File: src/rtl/serial_sub_n.sv
// serial_sub_n: bit-serial a - b - bin over WIDTH cycles.
// One full-subtract cell, registered borrow, start/busy/done handshake.
module serial_sub_n #(
  parameter  int WIDTH = 8,
  localparam int CNT_W = $clog2(WIDTH + 1)
) (
  input  logic             clk,
  input  logic             rst_n,
  input  logic             start,
  input  logic [WIDTH-1:0] a,
  input  logic [WIDTH-1:0] b,
  input  logic             bin,
  output logic             busy,
  output logic             done,
  output logic [WIDTH-1:0] diff,
  output logic             bout,
  output logic             ovf
);

  typedef enum logic [1:0] {
    S_IDLE,
    S_RUN,
    S_DONE
  } state_t;

  localparam logic [CNT_W-1:0] LAST = CNT_W'(WIDTH - 1);

  state_t           r_state;
  state_t           w_next;
  logic [WIDTH-1:0] r_a_sh;
  logic [WIDTH-1:0] r_b_sh;
  logic             r_br;
  logic             r_a_msb;
  logic             r_b_msb;
  logic [CNT_W-1:0] r_cnt;
  logic [WIDTH-1:0] r_diff;
  logic             r_bout;
  logic             r_ovf;

  logic             w_d;
  logic             w_br_nx;
  logic             w_last;
  logic [WIDTH-1:0] w_sh_nx;

  assign w_d     = r_a_sh[0] ^ r_b_sh[0] ^ r_br;
  assign w_br_nx = (~r_a_sh[0] & r_b_sh[0])
                 | (~(r_a_sh[0] ^ r_b_sh[0]) & r_br);
  assign w_last  = (r_cnt == LAST);

  // Result bits fill the minuend register from the MSB as it drains
  generate
    if (WIDTH == 1) begin : g_w1
      assign w_sh_nx = w_d;
    end else begin : g_wn
      assign w_sh_nx = {w_d, r_a_sh[WIDTH-1:1]};
    end
  endgenerate

  always_ff @(posedge clk or negedge rst_n) begin
    if (!rst_n) r_state <= S_IDLE;
    else        r_state <= w_next;
  end

  always_comb begin
    w_next = r_state;
    unique case (r_state)
      S_IDLE:  if (start) w_next = S_RUN;
      S_RUN:   if (w_last) w_next = S_DONE;
      S_DONE:  w_next = S_IDLE;
      default: w_next = S_IDLE;
    endcase
  end

  always_ff @(posedge clk or negedge rst_n) begin
    if (!rst_n) begin
      r_a_sh  <= '0;
      r_b_sh  <= '0;
      r_br    <= 1'b0;
      r_a_msb <= 1'b0;
      r_b_msb <= 1'b0;
      r_cnt   <= '0;
      r_diff  <= '0;
      r_bout  <= 1'b0;
      r_ovf   <= 1'b0;
    end else if (r_state == S_IDLE && start) begin
      r_a_sh  <= a;
      r_b_sh  <= b;
      r_br    <= bin;
      r_a_msb <= a[WIDTH-1];
      r_b_msb <= b[WIDTH-1];
      r_cnt   <= '0;
    end else if (r_state == S_RUN) begin
      r_a_sh <= w_sh_nx;
      r_b_sh <= r_b_sh >> 1;
      r_br   <= w_br_nx;
      r_cnt  <= r_cnt + 1'b1;
      if (w_last) begin
        r_diff <= w_sh_nx;
        r_bout <= w_br_nx;
        r_ovf  <= (r_a_msb != r_b_msb)
                & (w_sh_nx[WIDTH-1] != r_a_msb);
      end
    end
  end

  assign busy = (r_state == S_RUN);
  assign done = (r_state == S_DONE);
  assign diff = r_diff;
  assign bout = r_bout;
  assign ovf  = r_ovf;

endmodule

File: config.mk
export PLATFORM = asap7
export DESIGN_NAME = serial_sub_n
export DESIGN_NICKNAME = d
export VERILOG_FILES = /design/src/rtl/serial_sub_n.sv
export SDC_FILE = /design/constraint.sdc
export NUM_CORES = 1
export LEC_CHECK = 0
export BUFFER_PORTS_ARGS = -buffer_cell BUFx2_ASAP7_75t_R
export CORE_MARGIN = 2.5
export CORE_UTILIZATION = 40
export CORNER = BC
export CTS_BUF_LIST = BUFx2_ASAP7_75t_R
export DETAILED_ROUTE_END_ITERATION = 7
export PLACE_DENSITY = 0.67
export SLEW_MARGIN = 20
export SYNTH_ARGS = -nofsm -noshare
export SYNTH_HDL_FRONTEND = slang
export SYNTH_SLANG_ARGS = --single-unit
export TNS_END_PERCENT = 10
File: constraint.sdc
# times in ps, capacitances in fF
create_clock -name clk -period 383 [get_ports clk]
set_clock_uncertainty 15 [all_clocks]
set_input_delay 38.3 -clock clk [delete_from_list [all_inputs] [get_ports clk]]
set_output_delay 38.3 -clock clk [all_outputs]
set_load 5 [all_outputs]
Word level (Yosys, flattened, before mapping)
Cells that the tools add are included.

storage, ports and cells
  logic and storage cells = 43
  flip-flop bits (word level) = 35

operators by class
  multiplexer cells = 11
  add/subtract/negate cells = 1
  eq/ne operators = 7
  bitwise operators = 9
  reduce and logical (&&, ||, !) cells = 5

operator list
  kind                                                    count
  two-way mux 8 bit                                       4
  two-way mux 4 bit                                       2
  adder 4 x 1 -> 4 bit (second input constant)            1
  == test 4 x 3 -> 1 bit (second input constant)          1
  two-way mux 2 bit                                       2
  one-hot mux 2 bit (2 select lines)                      1
  bitwise AND 1 bit                                       3
  NOT 1 bit                                               3
  AND reduction 3 bit                                     1
  == test 2 x 1 -> 1 bit (second input constant)          1
  == test 2 bit (second input constant)                   1
  zero test 2 bit                                         1
  two-way mux 1 bit                                       2
  inequality test 1 bit                                   2
  inequality test 2 x 1 -> 1 bit (second input constant)  1
  inequality test 2 bit (second input constant)           1
  AND reduction 2 bit                                     1
  nonzero test 2 bit                                      1
  XOR 1 bit                                               2
  logical AND 1 bit                                       1
  OR 1 bit                                                1

Logic depth before layout (Yosys ltp)
Gate-level depths: netlist of run 1.

  depth after elaboration = 6
  mapped depth = 7

Worst setup path before layout of run 1
OpenSTA, ideal clock, no wires.

  kind = reg-to-reg
  from = reg r_b_sh[0]
  to = reg r_ovf (netlist: ovf)
  setup slack = 188.2 ps
  cell stages (with the launch flop) = 6
  required time = 352.9 ps
  arrival time = 164.7 ps
  library setup time = 15.1 ps
  period minus slack after synthesis = 194.8 ps
  path buffers = 0
  cells stage by stage = DFFASRHQNx1 > INVx1 > FAx1 > OR3x1 > OA211x2 > AOI21x1

between the ends
  word-level cells in the longest chain between the ends = 4

RTL lines
  item                      RTL line  text
  start: declaration        31        logic [WIDTH-1:0] r_b_sh;
  start signal: assignment  94        r_b_sh <= r_b_sh >> 1;
  XOR 1 bit (2 in a row)    45        assign w_d = r_a_sh[0] ^ r_b_sh[0] ^ r_br;
  net w_d                   40        logic w_d;
  inequality test 1 bit     101       & (w_sh_nx[WIDTH-1] != r_a_msb);
  bitwise AND 1 bit         101
  end signal: assignment    100       r_ovf <= (r_a_msb != r_b_msb)
  end: declaration          38        logic r_ovf;

The timed path passes the listed nets, and every way through them passes these cells.
A chain may end at the register's enable or synchronous reset.

Worst setup path in the final report of run 1
  from = reg r_state[1]
  to = reg r_ovf (netlist: ovf)

between the ends
  word-level cells in the longest chain between the ends = 4
  elaborated cells between the ends (all ways) = 5
  classes of those cells = 1 x eq/ne; 1 x bitwise; 3 x reduce/logical

RTL lines
  item                             RTL line  text
  start: declaration               28        state_t r_state;
  start signal: assignment         61        else r_state <= w_next;
  zero test 2 bit                  85        end else if (r_state == S_IDLE && start) begin
  logical AND 1 bit                85
  NOT 1 bit (no line)              --
  AND reduction 3 bit (no line) *  --

Mark *: on every way between the ends. The rest lies on a longest branch, timed or not.

==> impl_metrics.py, run 1 <==
metrics = {
    "status": {
        "status": "finished, final reports clean",
    },
    "global_routing": {
        "gr-total-overflow": 0,
        "grt_pass1_wl_microns": 760,
        "track_usage_pct": 3.59,
        "grt_pass1_vias": 1588,
        "grt_max_degree": 36,
    },
    "logic_synthesis": {
        "synthFlopType": "DFFASRHQNx1",
        "synthDistinctLibCells": 26,
        "synth_compound_gate_area_share_pct": 21.8,
        "synth_fa_ha_area_share_pct": 0.866,
        "async_reset_ff_share_pct": 100,
        "ys_seq_elements": 35,
        "yosysWarnings": 1,
        "syn_avg_cell_area_sq_um": 0.147,
        "synth_comb_area_leader": "compound AO/OA/AOI/OAI gates",
        "syn_inst": 160,
        "yosysSeqAreaShare_pct": 56.3,
        "synth_xor_area_share_pct": 0.681,
        "syn-cell-area_sq_um": 23.6,
        "synthSimpleGateAreaFrac_pct": 10.2,
    },
    "die": {
        "start_util_pct": 42.4,
        "ioPinCount": 32,
        "rows": 27,
        "core_area_sq_um": 55.5,
        "die_w_microns": 12.7,
        "die-area_sq_um": 161,
        "fp.dieH_microns": 12.7,
    },
    "timing": {
        "fin_crit_ps": 259,
        "setup_viol": 0,
        "finalHoldViolCount": 0,
        "fmax_ghz": 3.86,
        "finalSetupTns_ps": 0,
        "slew_headroom_pct": 63.2,
        "rsz0062_at_grt": "false",
        "worstMarginPinSlew_ps": 118,
        "drv_slew": 0,
        "hold-worst-slack_ps": 2.29,
        "finalCritPeriodShare_pct": 67.6,
        "setup_ws_ps": 124,
    },
    "power_and_ir_drop": {
        "ir_drop_v": 0.00420,
        "p_per_area_nw_per_um2": 22200,
        "power_frac_clock_pct": 10.9,
        "p_leak_uw": 0.0116,
        "p_int_uw": 389,
        "p_sw_uw": 252,
        "combPwrFrac_pct": 48.2,
        "seq_power_share_pct": 40.9,
        "p_sw_share_pct": 39.2,
    },
    "clock_tree": {
        "insertion_delay_ps": 38,
        "cts_setup_buffers": 0,
        "clkSinkCount": 35,
        "cts_buffers": 5,
        "tritoncts": "built",
        "cts_max_level": 2,
        "cts-root-buf": "BUFx2",
        "clk_pin_slew_worst_paths_ps": 24,
        "clockBufferDepth": 2,
    },
    "detailed_routing": {
        "viasPerCell": 5.80,
        "drcViolationCount": 0,
        "dr.pass1.iters": 4,
        "ant_nets": 0,
        "wl_per_cell_microns": 1.64,
        "vias": 1630,
        "dr.first_iter.drc_count": 74,
        "routed_wl_microns": 461,
    },
    "place": {
        "preCtsSetupSlack_ps": 128,
        "place_congestion": 0.506,
        "hpwlAfterDp_microns": 338,
        "place.port_buffers": 31,
    },
    "layout": {
        "n_antenna_cell": 0,
        "synthToLayoutAreaGrowth_pct": 22.8,
        "layout-drive-gt1-share_pct": 25.1,
        "fillers": 330,
        "fin_nets": 247,
    },
    "setup_path": {
        "worst-setup-path-type": "register to register",
        "slowest_stage": "DFFASRHQNx1",
        "r2r_cells": 5,
        "required_ps": 392,
        "cp_data_arrival_time_ps": 268,
        "crit_fanout": 21,
        "critical_path.cell_chain": "NAND2x1, OR5x1, INVx2, OA211x2, AOI21x1",
        "slowest_delay_ps": 86,
        "worstSetupEndpointType": "register",
        "worst_setup_path_start_kind": "register",
    },
    "run": {
        "drv_cap": 0,
    },
    "hold_path": {
        "hp-class": "primary input to async pin",
    },
}
-- flip-flops by register name (all words and copies together), names as in the netlist --
signal,flops
bout,1
diff,8
ovf,1
r_a_msb,1
r_a_sh,8
r_b_msb,1
r_b_sh,8
r_br,1
r_cnt,4
r_state,2
-- power groups by stage --
| stage | clock network (uW) | registers (uW) | logic [uW] |
|---|---|---|---|
| 2_1_floorplan | 0 | 260 | 266 |
| 3_3_place_gp | 0 | 266 | 309 |
| 3_5_place_dp | 0 | 267 | 311 |
| 4_1_cts | 70.7 | 263 | 313 |
| 5_1_grt | 75.1 | 266 | 326 |
| 6_report | 70.2 | 262 | 309 |
-- critical path, delay by kind of cell (launching register included) --
kind                   cells  cell delay [ps]
AOI/OAI and AO/OA          2               52
buffers and inverters      1               28
DFF                        1               86
and+or+nand+nor            2               62
-- per-stage QoR --
stage	total power [uW]	utilization, %	std cells	area, sq um
global route	667	52.1	281	28.9
finish	641	52.1	281	28.9
detailed placement	578	50.7	270	28.1
global placement	575	50.7	270	28.1
CTS	646	52.1	281	28.9
floorplan	527	-	194	25.0
-- cell usage after synthesis (2+ instances only) --
cell	count	share of area, %
AO32x1	15	7.4
NOR2x1	7	2.6
AO21x1	21	7.8
INVx1	34	6.3
INVx2	2	0.50
BUFx2	7	2.2
NAND2x1	11	4.1
AND3x1	4	1.5
DFFASRHQNx1	35	56
OA21x2	8	3.5
-- cell families after synthesis --
group                    Yosys count
AO/OA/AOI/OAI                     50
buffers and inverters             45
flip-flops                        35
AND/OR/NAND/NOR                   27
XOR/XNOR                           1
adder cells (fa/ha/maj)            1
other                              1
-- cell type report --
class / instances / area (sq um) / share of cell area [%]
Clock buffer: 7 / 0.510 / 1.76
Clock inverter: 1 / 0.0583 / 0.202
Inverter: 36 / 1.60 / 5.54
Multi-Input combinational cell: 79 / 7.90 / 27.3
Sequential cell: 35 / 13.3 / 45.9
Tap cell: 54 / 1.57 / 5.44
Tie cell: 35 / 1.53 / 5.29
Timing Repair Buffer: 34 / 2.48 / 8.57
-- repair_timing --
item	CTS	global route
resized for setup	0	0
hold buffers	3	0
endpoints found under the hold margin	4	0
-- layout by cell type, fill, tap and decap left out, drive strengths merged --
master	instances
AND2	1
DFFASRHQN	35
FA	1
OAI21	1
TIEHI	35
AO22	1
NAND2	11
NOR2	7
BUF	41
OR3	1
AND3	4
AOI21	1
OA21	8
AO32	15
AO21	22
OR5	1
OA211	1
AO221	1
OR2	1
XNOR2	1
INV	37
OR4	1
-- path summary, 6_finish.rpt --
check	from	end	slack (ps)
worst max-delay path	r_state[1]$_DFFE_PN0P_	ovf$_DFFE_PN0P_	124
worst min-delay path	rst_n	r_cnt[2]$_DFFE_PN0P_	2
worst max register to register	r_state[1]$_DFFE_PN0P_	ovf$_DFFE_PN0P_	124
worst min register to register	ovf$_DFFE_PN0P_	ovf$_DFFE_PN0P_	26
max in group asynchronous	rst_n	r_b_sh[3]$_DFFE_PN0P_	326
min in group clk	b[0]	r_b_sh[0]$_DFFE_PN0P_	6
-- routing by layer --
layer / wire [microns] / track usage, % / vias up
M1: - / - / 622
M2: 187 / 7.67 / 892
M3: 203 / 6.69 / 97
M4: 52 / 2.13 / 19
M5: 18 / 1.10 / 0
M6: 0 / 0 / 0
M7: 0 / 0 / -
Note: power is estimated with default switching activity, not from simulation.
==> inputs of run 2 (changes only) <==
==> constraint.sdc (replaced) <==
# times in ps, capacitances in fF
create_clock -name clk -period 260 [get_ports clk]
set_clock_uncertainty 15 [all_clocks]
set_input_delay 26 -clock clk [delete_from_list [all_inputs] [get_ports clk]]
set_output_delay 26 -clock clk [all_outputs]
set_load 5 [all_outputs]
==> impl_metrics.py, run 2 (synthesis results as in run 1) <==
metrics = {
    "status": {
        "status": "finished, final reports clean",
    },
    "global_routing": {
        "use_m4_pct": 2.52,
        "track_usage_pct": 3.75,
        "grt_most_used_layer": "M2",
        "grt_pass1_vias": 1625,
        "gr-usage-m2_pct": 7.84,
        "grt_max_degree": 36,
        "gr-total-overflow": 0,
        "grtUsagem3_pct": 6.98,
        "grt_pass1_wl_microns": 796,
    },
    "detailed_routing": {
        "vias": 1696,
        "viasPerCell": 5.60,
        "dr.first_iter.drc_count": 42,
        "ant_nets": 0,
        "dr.pass1.iters": 3,
        "drcViolationCount": 0,
        "wl_per_cell_microns": 1.58,
        "routed_wl_microns": 480,
    },
    "clock_tree": {
        "ctsResizeCount": 0,
        "cts_setup_buffers": 0,
        "cts_max_level": 2,
        "tritoncts": "built",
        "clkSinkCount": 35,
        "cts-root-buf": "BUFx2",
        "cts_buffers": 5,
        "clockBufferDepth": 2,
        "insertion_delay_ps": 37,
        "clk_pin_slew_worst_paths_ps": 22,
        "holdBufCountCts": 22,
    },
    "setup_path": {
        "worst-setup-path-type": "register to register",
        "worstSetupEndpointType": "register",
        "required_ps": 271,
        "crit_fanout": 20,
        "cp_data_arrival_time_ps": 230,
        "worst_setup_path_start_kind": "register",
    },
    "timing": {
        "fmax_ghz": 4.57,
        "rsz0062_at_grt": "false",
        "drv_slew": 0,
        "finalHoldViolCount": 0,
        "finalSetupTns_ps": 0,
        "worstMarginPinSlew_ps": 119,
        "finalCritPeriodShare_pct": 84.2,
        "setup_viol": 0,
        "setup_ws_ps": 41.0,
        "fin_crit_ps": 219,
        "slew_headroom_pct": 62.7,
    },
    "place": {
        "placed_cells_incl_taps": 273,
        "hpwlAfterDp_microns": 341,
        "place_congestion": 0.499,
        "place.port_buffers": 31,
        "preCtsSetupSlack_ps": 42.6,
    },
    "die": {
        "die-area_sq_um": 161,
        "ioPinCount": 32,
        "start_util_pct": 42.4,
        "fp.dieH_microns": 12.7,
        "rows": 27,
        "core_area_sq_um": 55.5,
        "die_w_microns": 12.7,
    },
    "layout": {
        "regArea_sq_um": 13.3,
        "synthToLayoutAreaGrowth_pct": 29.8,
        "mostFrequentLayoutCells": "BUFx2 (60), DFFASRHQNx1 (35), TIEHIx1 (35)",
        "fillers": 314,
        "n_antenna_cell": 0,
        "mostFrequentLayoutCell": "BUFx2",
        "fin_nets": 269,
        "multi_input_area_sq_um": 7.90,
        "layout-drive-gt1-share_pct": 31.7,
        "stdcell_count": 303,
    },
    "run": {
        "drv_cap": 0,
    },
    "power_and_ir_drop": {
        "p_leak_uw": 0.0127,
        "ir_drop_v": 0.00445,
        "p_per_area_nw_per_um2": 31300,
    },
    "hold_path": {
        "hp-class": "primary input to async pin",
    },
}
[run 2: cell count changes in the layout (fill, tap and decap cells not counted)]
cell   change
BUFx2     +19
BUFx3      +3
[run 2: final cells by class]
| cell class | count | area share, % |
|---|---|---|
| clock buffer | 7 | 1.67 |
| sequential | 35 | 43.4 |
| tie | 35 | 5.01 |
| timing repair buffer | 56 | 13.5 |
| tap | 54 | 5.15 |
| inverter | 36 | 5.25 |
| multi-input combinational | 79 | 25.8 |
| clock inverter | 1 | 0.191 |
[run 2: worst paths after layout]
path / cells after the start / slack, ps / startpoint / end
max in group asynchronous: 2 / 203 / rst_n / r_cnt[1]$_DFFE_PN0P_
min in group clk: 4 / 6 / a[5] / r_a_sh[5]$_DFFE_PN0P_
worst min-delay path: 2 / 0.6 / rst_n / diff[0]$_DFFE_PN0P_
worst max register to register: 5 / 41 / r_state[1]$_DFFE_PN0P_ / ovf$_DFFE_PN0P_
worst min register to register: 1 / 25 / ovf$_DFFE_PN0P_ / ovf$_DFFE_PN0P_
worst max-delay path: 5 / 41 / r_state[1]$_DFFE_PN0P_ / ovf$_DFFE_PN0P_
[run 2: routing by layer]
metal / part of all wire [%] / routed length (microns)
M7: 0 / 0
M6: 0 / 0
M5: 3.5 / 17
M4: 13 / 61
M3: 45 / 217
M2: 38 / 184
[run 2: metrics by stage]
step,total power (uW),cell area [sq um],util (%),hold WS (ps)
after floorplan,776,25.0,-,-5.90
after global placement,856,28.4,51.2,25.5
after detailed placement,858,28.4,51.2,25.2
after CTS,965,30.6,55.1,2.55
after global routing,995,30.6,55.1,3.03
final,957,30.6,55.1,0.640
[run 2: where the power goes]
part / switching [uW] / total, uW / internal, uW
Clock: 65.2 / 102 / 36.9
Sequential: 53.4 / 383 / 329
Combinational: 254 / 472 / 218
[run 2: critical path: stages, from the launching register on]
cell         delay (ps)
DFFASRHQNx1          60
NAND2x1              22
OR5x1                28
INVx2                29
OA211x2              43
AOI21x1              10
